$ cat src/rtl/mc_ctrl_fsm_if.sv
// mc_ctrl_fsm_if: signal bundle between the multicycle controller and the datapath/memory
interface mc_ctrl_fsm_if #(parameter int CNT_W = 32);
  logic [5:0]       opcode;
  logic [5:0]       funct;
  logic             zero;
  logic             mem_ready;
  logic             mem_read;
  logic             mem_write;
  logic             iord;
  logic             ir_write;
  logic             pc_write;
  logic [1:0]       pc_src;
  logic             alu_src_a;
  logic [1:0]       alu_src_b;
  logic [1:0]       alu_op;
  logic             reg_write;
  logic [1:0]       reg_dst;
  logic [1:0]       mem_to_reg;
  logic             illegal_op;
  logic [CNT_W-1:0] instr_retired;
  logic [3:0]       state_dbg;
  modport master (
    input  opcode, funct, zero, mem_ready,
    output mem_read, mem_write, iord, ir_write, pc_write, pc_src, alu_src_a, alu_src_b,
           alu_op, reg_write, reg_dst, mem_to_reg, illegal_op, instr_retired, state_dbg
  );
  modport slave (
    output opcode, funct, zero, mem_ready,
    input  mem_read, mem_write, iord, ir_write, pc_write, pc_src, alu_src_a, alu_src_b,
           alu_op, reg_write, reg_dst, mem_to_reg, illegal_op, instr_retired, state_dbg
  );
endinterface

$ cat src/rtl/mc_ctrl_fsm.sv
// mc_ctrl_fsm: multicycle MIPS main controller sequencing fetch/decode/execute/mem/writeback
module mc_ctrl_fsm #(parameter int CNT_W = 32) (
  input logic             clk,
  input logic             rst,
  mc_ctrl_fsm_if.master   bus_io
);
  typedef enum logic [3:0] {
    FETCH, DECODE, MEM_ADDR, MEM_RD, MEM_WB, MEM_WR, EXEC_R,
    R_WB, BRANCH, JUMP, JAL, JR, ADDI_EX, ADDI_WB
  } state_t;
  typedef struct packed {
    logic       mem_read;
    logic       mem_write;
    logic       iord;
    logic       pc_write;
    logic [1:0] pc_src;
    logic       alu_src_a;
    logic [1:0] alu_src_b;
    logic [1:0] alu_op;
    logic       reg_write;
    logic [1:0] reg_dst;
    logic [1:0] mem_to_reg;
  } ctl_t;
  localparam logic [5:0] OP_R = 6'b000000, OP_LW = 6'b100011, OP_SW = 6'b101011;
  localparam logic [5:0] OP_BEQ = 6'b000100, OP_BNE = 6'b000101, OP_ADDI = 6'b001000;
  localparam logic [5:0] OP_J = 6'b000010, OP_JAL = 6'b000011, FN_JR = 6'b001000;
  state_t           state_q, state_d;
  ctl_t             ctl_q;
  logic             bne_q;
  logic [CNT_W-1:0] retired_q;
  logic             illegal;
  function automatic ctl_t decode(state_t s);
    ctl_t c;
    c = '0;
    case (s)
      FETCH:            begin c.mem_read = 1'b1; c.alu_src_b = 2'd1; end
      DECODE:           c.alu_src_b = 2'd3;
      MEM_ADDR, ADDI_EX: begin c.alu_src_a = 1'b1; c.alu_src_b = 2'd2; end
      MEM_RD:           begin c.mem_read = 1'b1; c.iord = 1'b1; end
      MEM_WR:           begin c.mem_write = 1'b1; c.iord = 1'b1; end
      MEM_WB:           begin c.reg_write = 1'b1; c.mem_to_reg = 2'd1; end
      EXEC_R:           begin c.alu_src_a = 1'b1; c.alu_op = 2'b10; end
      R_WB:             begin c.reg_write = 1'b1; c.reg_dst = 2'd1; end
      BRANCH:           begin c.alu_src_a = 1'b1; c.alu_op = 2'b01; c.pc_src = 2'd1; end
      JUMP:             begin c.pc_src = 2'd2; c.pc_write = 1'b1; end
      JAL:              begin c.pc_src = 2'd2; c.pc_write = 1'b1; c.reg_write = 1'b1; c.reg_dst = 2'd2; c.mem_to_reg = 2'd2; end
      JR:               begin c.pc_src = 2'd3; c.pc_write = 1'b1; end
      ADDI_WB:          c.reg_write = 1'b1;
      default:          c = '0;
    endcase
    return c;
  endfunction
  // next-state selection; an undecodable opcode in DECODE falls straight back to FETCH
  always_comb begin
    state_d = state_q;
    case (state_q)
      FETCH:    state_d = bus_io.mem_ready ? DECODE : FETCH;
      DECODE:   state_d = bus_io.opcode == OP_R ? (bus_io.funct == FN_JR ? JR : EXEC_R)
                        : (bus_io.opcode == OP_LW || bus_io.opcode == OP_SW) ? MEM_ADDR
                        : (bus_io.opcode == OP_BEQ || bus_io.opcode == OP_BNE) ? BRANCH
                        : bus_io.opcode == OP_ADDI ? ADDI_EX
                        : bus_io.opcode == OP_J ? JUMP
                        : bus_io.opcode == OP_JAL ? JAL
                        : FETCH;
      MEM_ADDR: state_d = bus_io.opcode == OP_LW ? MEM_RD : MEM_WR;
      MEM_RD:   state_d = bus_io.mem_ready ? MEM_WB : MEM_RD;
      MEM_WR:   state_d = bus_io.mem_ready ? FETCH : MEM_WR;
      EXEC_R:   state_d = R_WB;
      ADDI_EX:  state_d = ADDI_WB;
      default:  state_d = FETCH;
    endcase
    illegal = (state_q == DECODE) && (state_d == FETCH);
  end
  // state register, Moore outputs registered from the next state, branch sense and retire count
  always_ff @(posedge clk) begin
    if (rst) begin
      state_q   <= FETCH;
      ctl_q     <= decode(FETCH);
      bne_q     <= 1'b0;
      retired_q <= '0;
    end else begin
      state_q <= state_d;
      ctl_q   <= decode(state_d);
      if (state_q == DECODE) bne_q <= bus_io.opcode == OP_BNE;
      if (state_d == FETCH && state_q != FETCH && state_q != DECODE) retired_q <= retired_q + CNT_W'(1);
    end
  end
  assign bus_io.mem_read      = ~rst & ctl_q.mem_read;
  assign bus_io.mem_write     = ~rst & ctl_q.mem_write;
  assign bus_io.iord          = ctl_q.iord;
  assign bus_io.ir_write      = ~rst & (state_q == FETCH) & bus_io.mem_ready;
  assign bus_io.pc_write      = ~rst & (ctl_q.pc_write | ((state_q == FETCH) & bus_io.mem_ready)
                                       | ((state_q == BRANCH) & (bus_io.zero ^ bne_q)));
  assign bus_io.pc_src        = ctl_q.pc_src;
  assign bus_io.alu_src_a     = ctl_q.alu_src_a;
  assign bus_io.alu_src_b     = ctl_q.alu_src_b;
  assign bus_io.alu_op        = ctl_q.alu_op;
  assign bus_io.reg_write     = ~rst & ctl_q.reg_write;
  assign bus_io.reg_dst       = ctl_q.reg_dst;
  assign bus_io.mem_to_reg    = ctl_q.mem_to_reg;
  assign bus_io.illegal_op    = ~rst & illegal;
  assign bus_io.instr_retired = retired_q;
  assign bus_io.state_dbg     = state_q;
endmodule

$ cat src/flat_wrapper.sv
// flat-port wrapper written by rule: the top's interface ports become plain ports
module mc_ctrl_fsm_flat 
#(parameter int CNT_W = 32)
  (clk, rst, bus_io_opcode, bus_io_funct, bus_io_zero, bus_io_mem_ready, bus_io_mem_read, bus_io_mem_write, bus_io_iord, bus_io_ir_write, bus_io_pc_write, bus_io_pc_src, bus_io_alu_src_a, bus_io_alu_src_b, bus_io_alu_op, bus_io_reg_write, bus_io_reg_dst, bus_io_mem_to_reg, bus_io_illegal_op, bus_io_instr_retired, bus_io_state_dbg);
  mc_ctrl_fsm_if #(.CNT_W(CNT_W)) bus_io_i ();
  input logic clk;
  input logic rst;
  input wire logic [$bits(bus_io_i.opcode)-1:0] bus_io_opcode;
  input wire logic [$bits(bus_io_i.funct)-1:0] bus_io_funct;
  input wire logic [$bits(bus_io_i.zero)-1:0] bus_io_zero;
  input wire logic [$bits(bus_io_i.mem_ready)-1:0] bus_io_mem_ready;
  output wire logic [$bits(bus_io_i.mem_read)-1:0] bus_io_mem_read;
  output wire logic [$bits(bus_io_i.mem_write)-1:0] bus_io_mem_write;
  output wire logic [$bits(bus_io_i.iord)-1:0] bus_io_iord;
  output wire logic [$bits(bus_io_i.ir_write)-1:0] bus_io_ir_write;
  output wire logic [$bits(bus_io_i.pc_write)-1:0] bus_io_pc_write;
  output wire logic [$bits(bus_io_i.pc_src)-1:0] bus_io_pc_src;
  output wire logic [$bits(bus_io_i.alu_src_a)-1:0] bus_io_alu_src_a;
  output wire logic [$bits(bus_io_i.alu_src_b)-1:0] bus_io_alu_src_b;
  output wire logic [$bits(bus_io_i.alu_op)-1:0] bus_io_alu_op;
  output wire logic [$bits(bus_io_i.reg_write)-1:0] bus_io_reg_write;
  output wire logic [$bits(bus_io_i.reg_dst)-1:0] bus_io_reg_dst;
  output wire logic [$bits(bus_io_i.mem_to_reg)-1:0] bus_io_mem_to_reg;
  output wire logic [$bits(bus_io_i.illegal_op)-1:0] bus_io_illegal_op;
  output wire logic [$bits(bus_io_i.instr_retired)-1:0] bus_io_instr_retired;
  output wire logic [$bits(bus_io_i.state_dbg)-1:0] bus_io_state_dbg;
  assign bus_io_i.opcode = bus_io_opcode;
  assign bus_io_i.funct = bus_io_funct;
  assign bus_io_i.zero = bus_io_zero;
  assign bus_io_i.mem_ready = bus_io_mem_ready;
  assign bus_io_mem_read = bus_io_i.mem_read;
  assign bus_io_mem_write = bus_io_i.mem_write;
  assign bus_io_iord = bus_io_i.iord;
  assign bus_io_ir_write = bus_io_i.ir_write;
  assign bus_io_pc_write = bus_io_i.pc_write;
  assign bus_io_pc_src = bus_io_i.pc_src;
  assign bus_io_alu_src_a = bus_io_i.alu_src_a;
  assign bus_io_alu_src_b = bus_io_i.alu_src_b;
  assign bus_io_alu_op = bus_io_i.alu_op;
  assign bus_io_reg_write = bus_io_i.reg_write;
  assign bus_io_reg_dst = bus_io_i.reg_dst;
  assign bus_io_mem_to_reg = bus_io_i.mem_to_reg;
  assign bus_io_illegal_op = bus_io_i.illegal_op;
  assign bus_io_instr_retired = bus_io_i.instr_retired;
  assign bus_io_state_dbg = bus_io_i.state_dbg;
  mc_ctrl_fsm #(.CNT_W(CNT_W)) u_core (.clk(clk), .rst(rst), .bus_io(bus_io_i));
endmodule
$ cat config.mk
export PLATFORM = ihp-sg13g2
export DESIGN_NAME = mc_ctrl_fsm_flat
export DESIGN_NICKNAME = d
export VERILOG_FILES = /design/src/rtl/mc_ctrl_fsm_if.sv /design/src/rtl/mc_ctrl_fsm.sv /design/src/flat_wrapper.sv
export SDC_FILE = /design/constraint.sdc
export NUM_CORES = 1
export LEC_CHECK = 0
export BUFFER_PORTS_ARGS = -buffer_cell sg13g2_buf_2
export CORE_MARGIN = 35
export CORE_UTILIZATION = 42
export CTS_CLUSTER_DIAMETER = 200
export DETAILED_ROUTE_END_ITERATION = 8
export GPL_ROUTABILITY_DRIVEN = 0
export PLACE_DENSITY_LB_ADDON = 0.15
export SYNTH_ARGS = -nofsm -noshare
export SYNTH_HDL_FRONTEND = slang
export SYNTH_SLANG_ARGS = --single-unit
export TNS_END_PERCENT = 30
$ cat constraint.sdc
create_clock -name clk -period 1.3 [get_ports clk]
set_input_delay 0.13 -clock clk [delete_from_list [all_inputs] [get_ports clk]]
set_output_delay 0.13 -clock clk [all_outputs]
set_load 0.02 [all_outputs]
# After elaboration in Yosys (flattened, before gate mapping)
# Index checks and enable logic that the tools add are counted.
dict set report classes {
  addsub 1
  n_mul 0
  div 0
  magnitude_cmp 0
  n_eq_ne 29
  shifts 0
  muxes 23
  bitwise_logic 13
  n_reduce_logical 16
}
# operator count
set ops {}
lappend ops {{adder 32 x 1 -> 32 bit, second input constant} 1}
lappend ops {{equality test 4 bit, second input constant} 8}
lappend ops {{two-way mux 4 bit} 7}
lappend ops {{case mux 4 bit (7 select lines)} 1}
lappend ops {{equality test 4 x 3 -> 1 bit, second input constant} 6}
lappend ops {{equality test 4 x 2 -> 1 bit, second input constant} 4}
lappend ops {{equality test 6 x 2 -> 1 bit, second input constant} 2}
lappend ops {{equality test 6 x 3 -> 1 bit, second input constant} 2}
lappend ops {{equality test 6 x 4 -> 1 bit, second input constant} 2}
lappend ops {{equality test 6 bit, second input constant} 2}
lappend ops {{case mux 2 bit (2 select lines)} 3}
lappend ops {{case mux 2 bit (3 select lines)} 2}
lappend ops {{bitwise AND 1 bit} 9}
lappend ops {{two-way mux 3 bit} 3}
lappend ops {{equality test 4 x 1 -> 1 bit, second input constant} 2}
lappend ops {{logical NOT 4 bit} 2}
lappend ops {{OR reduction 2 bit} 4}
lappend ops {{OR reduction 4 bit} 2}
lappend ops {{two-way mux 1 bit} 7}
lappend ops {{logical NOT 6 bit} 1}
lappend ops {{!= test 4 x 1 -> 1 bit, second input constant} 1}
lappend ops {{nonzero test 4 bit} 1}
lappend ops {{logical AND 1 bit} 3}
lappend ops {{OR reduction 3 bit} 1}
lappend ops {{other kinds (4)} 6}
dict set report word_totals {
  regBits 53
  latchBits 0
  mem_bits_rw 0
  rom_bits 0
  inputBits 16
  out_inout_bits 54
  word_cells 96
  n_memories 0
}

# Longest topological paths before layout
# Gate-level depths: netlist of the first run.
dict set report logic_depth {
  depth_word 11
  depth_mapped 9
  ltp_nobuf 7
}

# Least setup slack after synthesis of the first run
# Ideal clock, no wire load.
dict set report synth_timing {
  path_type {reg2out}
  start {register u_core.state_q[2] (netlist: u_core.bus_io.state_dbg[2])}
  end {output bus_io_illegal_op}
  arrival_ns 1.352
  required_ns 1.170
  path_slack_ns -0.182
  stages_incl_launch_ff 7
  path_buffers 0
  path_cell_list {dfrbpq_1 -> nor2_1 -> nand4_1 -> o21ai_1 -> nor3_1 -> nand2_1 -> nor4_1}
}
dict set report synth_between {
  elab_chain_len 5
  elab_cells_between_ends 11
  classes_between {eq/ne: 6; mux: 1; bitwise: 1; reduce/logical: 3}
}
# item line
set synth_lines {}
lappend synth_lines {{start, declared} mc_ctrl_fsm.sv:27} ;# state_t state_q, state_d;
lappend synth_lines {{start signal, assigned} mc_ctrl_fsm.sv:82} ;# state_q <= state_d;
lappend synth_lines {{equality test 4 bit (tied with other cells)} mc_ctrl_fsm.sv:56} ;# case (state_q)
lappend synth_lines {{case mux 4 bit (7 select lines)} mc_ctrl_fsm.sv:56}
lappend synth_lines {{logical NOT 4 bit} mc_ctrl_fsm.sv:72} ;# illegal = (state_q == DECODE) && (state_d == FETCH);
lappend synth_lines {{logical AND 1 bit (*)} mc_ctrl_fsm.sv:72}
lappend synth_lines {{bitwise AND 1 bit (*)} mc_ctrl_fsm.sv:101} ;# assign bus_io.illegal_op = ~rst & illegal;
lappend synth_lines {{end, declared} flat_wrapper.sv:24} ;# output wire logic [$bits(bus_io_i.illegal_op)-1:0] bus_io_illegal_op;
# Mark *: on every way between the ends. The rest lies on a longest branch, timed or not.

# Worst setup path after layout of the first run
dict set report layout_timing {
  start {register u_core.state_q[0] (netlist: u_core.bus_io.state_dbg[0])}
  end {output bus_io_illegal_op}
}
# The elaborated chain is that of the path after synthesis.

==> results of run 1 <==
## power by group
group | switching (mW) | internal, mW
Sequential | 0.00480 | 2.20
Clock | 0.368 | 0.297
Combinational | 0.112 | 0.0935
Total | 0.485 | 2.59
## cell usage after synthesis, types with 10 or more instances
cell	instances
or3_1	11
mux2_1	10
nand4_1	16
buf_1	19
nor2_1	47
dfrbpq_1	53
nand3_1	13
nand2_1	18
nor2b_1	19
o21ai_1	17
xor2_1	11
a21oi_1	13
## repair_timing
action | in CTS | in global routing
pin swaps | 33 | 25
setup buffers | 20 | 8
hold buffers | 0 | 0
gates resized for setup | 35 | 22
setup endpoints to repair | 46 | 49
## area by class of cell
type | instances | area [um^2]
fillers | 682 | 4700
clock inverters | 3 | 16.3
inverters | 8 | 43.5
multi-input cells | 244 | 2590
clock buffers | 13 | 160
tie cells | 53 | 385
repair buffers | 197 | 1860
flip-flops and latches | 53 | 2610
## critical path: cells and delay by family, from the launching register on
family / cells / cell delay [ps]
DFF: 1 / 240
and+or+nand+nor: 3 / 240
AOI/OAI and AO/OA: 2 / 250
buffers and inverters: 5 / 510
## metal layers
layer / global-route usage [%] / share of wire [%] / vias up
Metal5: 0 / 0.032 / -
Metal4: 0 / 2.4 / 2
Metal3: 7.75 / 43 / 69
Metal2: 12.6 / 55 / 1270
Metal1: - / - / 1601
## path summary, 6_finish.rpt
check | start | to | depth (start not counted)
setup / recovery | u_core.bus_io.state_dbg[0]$_SDFF_PP0_ | bus_io_illegal_op | 10
hold / removal | rst | u_core.bus_io.state_dbg[1]$_SDFF_PP0_ | 2
setup reg to reg | u_core.bus_io.state_dbg[0]$_SDFF_PP0_ | u_core.bus_io.instr_retired[20]$_SDFFE_PP0P_ | 12
hold reg to reg | u_core.bne_q$_SDFFE_PP0P_ | u_core.bne_q$_SDFFE_PP0P_ | 2
## metrics by stage
stage                     setup slack [ps]  hold WS, ps
after floorplan                       -122          246
after global placement                -167          309
after detailed placement              -192          314
after CTS                             -307         83.7
after global routing                  -443         91.4
final                                 -311          109
## logic make-up (layout without fill, tap and decap cells)
family | Yosys count | count (layout) | share of synthesized area (%)
and+or+nand+nor | 181 | 181 | 31.6
buffers and inverters | 33 | 221 | 5.56
xor gates and xnor gates | 18 | 18 | 4.85
other | 1 | 53 | 0.135
AOI/OAI and AO/OA | 35 | 35 | 6.27
muxes | 10 | 10 | 3.37
DFF | 53 | 53 | 48.2
==> qor.csv, run 1 <==
metric;value;unit
tightest_slew;246;ps
viasPerCell;5.15;
grt_pass1_vias;3025;
wl_metal4;307;um
final_cell_area;7660;um^2
nNetsFinal;582;
final_common_cell;buf_1;
leakage;333;nW
wl_per_cell;22.1;um
fin_tns_setup;-8330;ps
critPathRequiredTime;1170;ps
synth_largest_area_cell;dfrbpq_1;
start_util;43.6;%
drv_cap;0;
cp-start-kind;register;
relSlewSlack;90.2;%
cp.arrival;1480;ps
cts-root-buf;buf_4;
crit_chain;nand2b_2 -> buf_1 -> o21ai_1 -> a221oi_1 -> buf_2 -> buf_1 -> nand3b_1 -> buf_2 -> nor4_2 -> buf_2;
yosysUniqueCellTypes;34;
grt_setup_unrepaired;true;
fmax;621;MHz
clockBufferDepth;2;
numClockSinks;53;
cts_inserted_buffers;9;
drtPass1Iterations;4;
critPathKind;reg2out;
hold_violations;0;
final_util;62.0;%
failed_checks;setup timing;
dp.cells;528;
die_h;183;um
cts_tree;done;
finalCriticalPeriod;1610;ps
grt_pass1_wl;19000;um
crit_slowest_cell;dfrbpq_2;
synth_seq_area_share;48.2;%
ys.warnings.count;1;
finClkSkew;8.07;ps
io_pins;70;
area_growth;42.3;%
cp_max_fo;7;
setup_viol;46;
coreArea;12400;um^2
largest_register_ffs;32;
dpl.hpwl;10000;um
critPathCaptureType;output pin;
ant_nets;0;
syn_area_per_cell;16.3;um^2
ir_worst_vdd;0.00710;V
final_cell_mix;98 x buf_1, 88 x buf_2, 53 x tiehi;
metal3_length;5370;um
grt_usage;4.96;%
dieArea;33600;um^2
overflow;0;
synth_area_leaders;dfrbpq_1 48%, nor2_1 6.3%, mux2_1 3.4%;
drt_iter0_drc;169;
placed_cell_area;7010;um^2
ys.flop_type;dfrbpq_1;
period_share;124;%
drc;0;
rows;29;
power;3.08;mW
die_w;183;um
fin_cells;571;
fin_ws;-311;ps
hold_path.class;in2reg;
htree_levels;3;
status;finished with violations;
diodes;0;
powerDensity;402;nW/um^2
syn_area;5390;um^2
insertion_delay;240;ps
yosysTopAreaCellShare;48.2;%
slowest_delay;240;ps
wl_metal2;6920;um
wl;12600;um
path_common_cell;buf_2;
antenna_found_initial;0;
nWellTaps;0;
drive_above_1_share;25.7;%
vias;2942;
portBuffers;69;
syn_inst;331;
maxSlewViolCount;0;
grt_max_degree;9;
clk_pin_slew;60;ps
reg2reg_slack;-300;ps
drv_fanout;0;
ys_ff_latch;53;
No activity file was read; power rests on OpenSTA's default activity.
==> inputs of run 2 (changes only) <==
Settings changed: CORE_ASPECT_RATIO set to 1.75, REMOVE_ABC_BUFFERS set to 1.
==> run 2 against run 1 <==
The run still ends with setup timing unresolved. Global-route usage increased by 0.23 points. Critical path type is now reg2reg. Flip-flop and latch count unchanged. Highest routed layer is now Metal4. First-iteration DRC count decreased by 38%. Die area increased by 1.9%. Largest cell class is now multi-input combinational cells. Non-clock buffer count increased by 15. Wire length increased by 6.3%. Count of clock-buffer cells in the layout decreased by 4. Maximum frequency increased by 5.9%.
==> qor.csv, run 2 (synthesized netlist as in run 1, its figures left out) <==
metric;value;unit;change
tightest_slew;251;ps;was 246 ps
io_pins;70;;unchanged
maxSlewViolCount;0;;unchanged
critPathRequiredTime;1350;ps;was 1170 ps
drt_iter0_drc;105;;was 169
drive_above_1_share;26.6;%;was 25.7%
switchingPower;518;uW;was 485 uW
crit_slowest_cell;dfrbpq_2;;unchanged
hold_path.class;in2reg;;unchanged
final_cell_mix;102 x buf_1, 100 x buf_2, 53 x tiehi;;was 98 x buf_1, 88 x buf_2, 53 x tiehi
portBuffers;69;;unchanged
fmax;657;MHz;was 621 MHz
critPathKind;reg2reg;;was reg2out
vias;3057;;was 2,942
die_w;156;um;was 183 um
relSlewSlack;90.0;%;was 90.2%
insertion_delay;180;ps;was 240 ps
ir_worst_vdd;0.00423;V;was 0.00710 V
viasPerCell;5.25;;was 5.15
finClkSkew;6.21;ps;was 8.07 ps
drtPass1Iterations;4;;unchanged
hold_depth;2;;unchanged
path_common_cell;buf_2;;unchanged
wl;13400;um;was 12,600 um
fill_cells;680;;was 682
clk_pin_slew;30;ps;was 60 ps
dieArea;34200;um^2;was 33,600 um^2
cp.arrival;1570;ps;was 1480 ps
wl_per_cell;23.0;um;was 22.1 um
start_util;43.9;%;was 43.6%
ant_nets;0;;unchanged
final_common_cell;buf_1;;unchanged
multi_input_area;2600;um^2;was 2590 um^2
antenna_found_initial;0;;unchanged
nNetsFinal;597;;was 582
preCtsSetupSlack;-291;ps;was -192 ps
cts_tree;done;;unchanged
path_delay_family;simple AND/OR/NAND/NOR gates;;was buffers and inverters
p_sw_share;15.5;%;was 15.8%
path_depth;10;;unchanged
grt_pass1_wl;19800;um;was 19,000 um
cp_num_buf_inv;3;;was 5
die_h;220;um;was 183 um
p_int;2.82;mW;was 2.59 mW
status;finished with violations;;unchanged
grt_setup_unrepaired;true;;unchanged
fin_tns_setup;-6730;ps;was -8330 ps
setup_viol;47;;was 46
leakage;319;nW;was 333 nW
p_clk_share;27.5;%;was 21.6%
crit_chain;buf_2 -> nor2b_2 -> nor2_2 -> a221oi_1 -> nor3_2 -> buf_2 -> nand3_1 -> buf_8 -> or3_1 -> a21oi_2;;was nand2b_2 -> buf_1 -> o21ai_1 -> a221oi_1 -> buf_2 -> buf_1 -> nand3b_1 -> buf_2 -> nor4_2 -> buf_2
drc;0;;unchanged
drv_fanout;0;;unchanged
cp_max_fo;8;;was 7
worst_r2r_path_depth;10;;was 12
cts_inserted_buffers;9;;unchanged
coreArea;12300;um^2;was 12,400 um^2
grt_max_degree;9;;unchanged
rows;38;;was 29
finalCriticalPeriod;1520;ps;was 1610 ps
dpl.hpwl;10600;um;was 10,000 um
area_growth;44.3;%;was 42.3%
cp-start-kind;register;;unchanged
numClockSinks;53;;unchanged
share_comb_of_total_power;6.1;%;was 6.7%
failed_checks;setup timing;;unchanged
grt_pass1_vias;2929;;was 3,025
largest_register_ffs;32;;unchanged
drv_cap;0;;unchanged
clockBufferDepth;2;;unchanged
htree_levels;3;;unchanged
powerDensity;430;nW/um^2;was 402 nW/um^2
overflow;0;;unchanged
diodes;0;;unchanged
cts-root-buf;buf_8;;was buf_4
p_seq_share;66.4;%;was 71.7%
period_share;117;%;was 124%
grt_usage;5.19;%;was 4.96%
critPathCaptureType;register;;was output pin
seqCellArea;2600;um^2;was 2610 um^2
slowest_delay;210;ps;was 240 ps
fin_ws;-221;ps;was -311 ps
hold_violations;0;;unchanged
nWellTaps;0;;unchanged
-- run 2: changes by cell type in the layout (fill, tap and decap cells not counted), sizes merged --
cell  previous run  this run
buf            210       221
-- run 2: timing repair --
| action | in CTS | in global routing |
|---|---|---|
| gates cloned | 0 | 0 |
| pin swaps | 40 | 25 |
| resized for setup | 47 | 25 |
| hold buffers | 0 | 0 |
| setup endpoints to repair | 48 | 50 |
| setup buffers | 22 | 7 |
-- run 2: layer usage --
layer | share of wire [%] | track usage, % | wire, um
Metal4 | 3.5 | 0 | 468
Metal2 | 54 | 13.4 | 7270
Metal5 | 0 | 0 | 0
Metal3 | 42 | 7.95 | 5650
-- run 2: power groups by stage --
stage | clock network (mW) | logic (mW) | registers, mW
floorplan | 0 | 0.0718 | 2.24
global placement | 0 | 0.173 | 2.24
detailed placement | 0 | 0.175 | 2.24
CTS | 0.939 | 0.191 | 2.22
global route | 0.989 | 0.226 | 2.22
finish | 0.918 | 0.205 | 2.22
-- run 2: worst paths after layout --
| kind | start | endpoint | slack [ps] |
|---|---|---|---|
| max | u_core.bus_io.state_dbg[1]$_SDFF_PP0_ | u_core.bus_io.instr_retired[20]$_SDFFE_PP0P_ | -220 |
| max reg2reg | u_core.bus_io.state_dbg[1]$_SDFF_PP0_ | u_core.bus_io.instr_retired[20]$_SDFFE_PP0P_ | -220 |
| min | rst | u_core.bus_io.instr_retired[18]$_SDFFE_PP0P_ | 160 |
| min reg2reg | u_core.bne_q$_SDFFE_PP0P_ | u_core.bne_q$_SDFFE_PP0P_ | 320 |
-- run 2: area by class of cell --
class | instances | area share [%]
tie | 53 | 4.95
sequential | 53 | 33.5
clock inverter | 3 | 0.210
timing repair buffer | 212 | 24.5
clock buffer | 9 | 2.73
inverter | 8 | 0.560
multi-input combinational | 244 | 33.5
-- run 2: stage by stage --
| stage | utilization (%) | instance area, um^2 | power, mW | std cells | hold WS [ps] |
|---|---|---|---|---|---|
| floorplan | - | 5510 | 2.31 | 358 | 183 |
| global placement | 57.1 | 7010 | 2.41 | 543 | 313 |
| detailed placement | 57.1 | 7010 | 2.41 | 543 | 317 |
| CTS | 61.9 | 7600 | 3.35 | 576 | 141 |
| global route | 63.3 | 7770 | 3.43 | 582 | 154 |
| finish | 63.3 | 7770 | 3.34 | 582 | 157 |
==> inputs of run 3 (changes only) <==
Settings changed: CORE_MARGIN 35 to 25.
==> run 3 against run 2 <==
The flow still finishes with violations (setup timing). Sequential power about the same. Wire length decreased by 7.4%. Sequential share of layout area increased by 0.54 points. Clock power decreased by 1%. Highest routed layer unchanged.
==> qor.csv, run 3 (synthesized netlist as in run 1, its figures left out) <==
metric;value;unit;change
drt_iter0_drc;191;;was 105
vias;3011;;was 3,057
antenna_found_initial;0;;unchanged
fin_ws;-224;ps;was -221 ps
tightest_slew;207;ps;was 251 ps
drv_fanout;0;;unchanged
fill_cells;723;;was 680
grt_pass1_vias;2839;;was 2,929
cp-start-kind;register;;unchanged
placed_cell_area;7070;um^2;was 7010 um^2
overflow;0;;unchanged
leakage;336;nW;was 319 nW
area_growth;42.0;%;was 44.3%
ir_worst_vdd;0.00334;V;was 0.00423 V
cp_num_buf_inv;4;;was 3
ant_nets;0;;unchanged
portBuffers;69;;unchanged
cts-root-buf;buf_8;;unchanged
clockBufferDepth;2;;unchanged
cp_max_fo;6;;was 8
clk_pin_slew;30;ps;about the same
reg2reg_slack;-220;ps;about the same
period_share;117;%;about the same
rows;39;;was 38
wl_per_cell;21.2;um;was 23.0 um
nWellTaps;0;;unchanged
diodes;0;;unchanged
hold_path.class;in2reg;;unchanged
grt_max_degree;9;;unchanged
maxSlewViolCount;0;;unchanged
numClockSinks;53;;unchanged
dieArea;27100;um^2;was 34,200 um^2
slowest_delay;200;ps;was 210 ps
hold_violations;0;;unchanged
cp.arrival;1580;ps;was 1570 ps
insertion_delay;180;ps;about the same
io_pins;70;;unchanged
viasPerCell;5.15;;was 5.25
path_delay_family;simple AND/OR/NAND/NOR gates;;unchanged
final_cell_mix;109 x buf_1, 99 x buf_2, 53 x tiehi;;was 102 x buf_1, 100 x buf_2, 53 x tiehi
crit_slowest_cell;dfrbpq_2;;unchanged
critPathKind;reg2reg;;unchanged
final_common_cell;buf_1;;unchanged
grt_setup_unrepaired;true;;unchanged
final_util;61.0;%;was 63.3%
finalCriticalPeriod;1520;ps;about the same
setup_viol;47;;unchanged
nNetsFinal;600;;was 597
start_util;43.0;%;was 43.9%
fmax;656;MHz;was 657 MHz
powerDensity;435;nW/um^2;was 430 nW/um^2
largest_register_ffs;32;;unchanged
relSlewSlack;91.7;%;was 90.0%
failed_checks;setup timing;;unchanged
die_w;136;um;was 156 um
drv_cap;0;;unchanged
wl;12400;um;was 13,400 um
coreArea;12500;um^2;was 12,300 um^2
crit_chain;buf_2 -> nor2b_1 -> nor2_1 -> a221oi_1 -> buf_1 -> nor3_2 -> buf_2 -> nand3_1 -> buf_2 -> or3_1 -> a21oi_1;;was buf_2 -> nor2b_2 -> nor2_2 -> a221oi_1 -> nor3_2 -> buf_2 -> nand3_1 -> buf_8 -> or3_1 -> a21oi_2
finClkSkew;1.22;ps;was 6.21 ps
path_common_cell;buf_2;;unchanged
final_cell_area;7650;um^2;was 7770 um^2
drtPass1Iterations;4;;unchanged
cts_tree;done;;unchanged
htree_levels;3;;unchanged
dpl.hpwl;10100;um;was 10,600 um
status;finished with violations;;unchanged
cts_inserted_buffers;9;;unchanged
die_h;200;um;was 220 um
grt_usage;6.35;%;was 5.19%
critPathCaptureType;register;;unchanged
drive_above_1_share;23.6;%;was 26.6%
critPathRequiredTime;1350;ps;about the same
grt_pass1_wl;18700;um;was 19,800 um
drc;0;;unchanged
## run 3: worst paths after layout
check | from | depth (start not counted) | endpoint
worst min register to register | u_core.bne_q$_SDFFE_PP0P_ | 2 | u_core.bne_q$_SDFFE_PP0P_
worst min-delay path | rst | 2 | u_core.bus_io.instr_retired[17]$_SDFFE_PP0P_
worst max register to register | u_core.bus_io.state_dbg[0]$_SDFF_PP0_ | 11 | u_core.bus_io.instr_retired[27]$_SDFFE_PP0P_
worst max-delay path | u_core.bus_io.state_dbg[0]$_SDFF_PP0_ | 11 | u_core.bus_io.instr_retired[27]$_SDFFE_PP0P_
## run 3: final cells by class
class / instances / area, um^2 / share of cell area (%)
clock inverters: 3 / 16.3 / 0.214
repair buffers: 215 / 1850 / 24.1
multi-input cells: 244 / 2540 / 33.2
inverters: 8 / 45.4 / 0.593
tie cells: 53 / 385 / 5.03
clock buffers: 9 / 212 / 2.78
flip-flops and latches: 53 / 2600 / 34.1
## run 3: where the power goes
part | switching [mW] | total (mW) | internal, mW
combinational | 0.113 | 0.199 | 0.0861
clock | 0.391 | 0.907 | 0.516
sequential | 0.00328 | 2.22 | 2.21
total | 0.506 | 3.32 | 2.82
## run 3: what timing repair did
action / in CTS / in global routing
pin swaps: 23 / 21
hold buffers: 0 / 0
hold endpoints to repair: 0 / 0
setup buffers: 17 / 12
gates resized for setup: 25 / 11
setup endpoints to repair: 46 / 49
## run 3: per-stage QoR
stage / TNS [ps] / setup slack [ps] / total power [mW] / cells / hold slack, ps
after global routing: -11120 / -325 / 3.43 / 585 / 149
after global placement: -5830 / -198 / 2.41 / 546 / 299
after floorplan: -6690 / -406 / 2.31 / 358 / 183
after CTS: -5830 / -202 / 3.34 / 575 / 151
after detailed placement: -6500 / -201 / 2.41 / 546 / 297
final: -6790 / -224 / 3.32 / 585 / 153
## run 3: routing by layer
layer	wire length [um]	part of all wire [%]	global-route usage (%)	vias to the layer above
Metal1	-	-	-	1636
Metal4	504	4.1	0	0
Metal3	4570	37	8.41	81
Metal2	7330	59	18.0	1294
Metal5	0	0	0	-
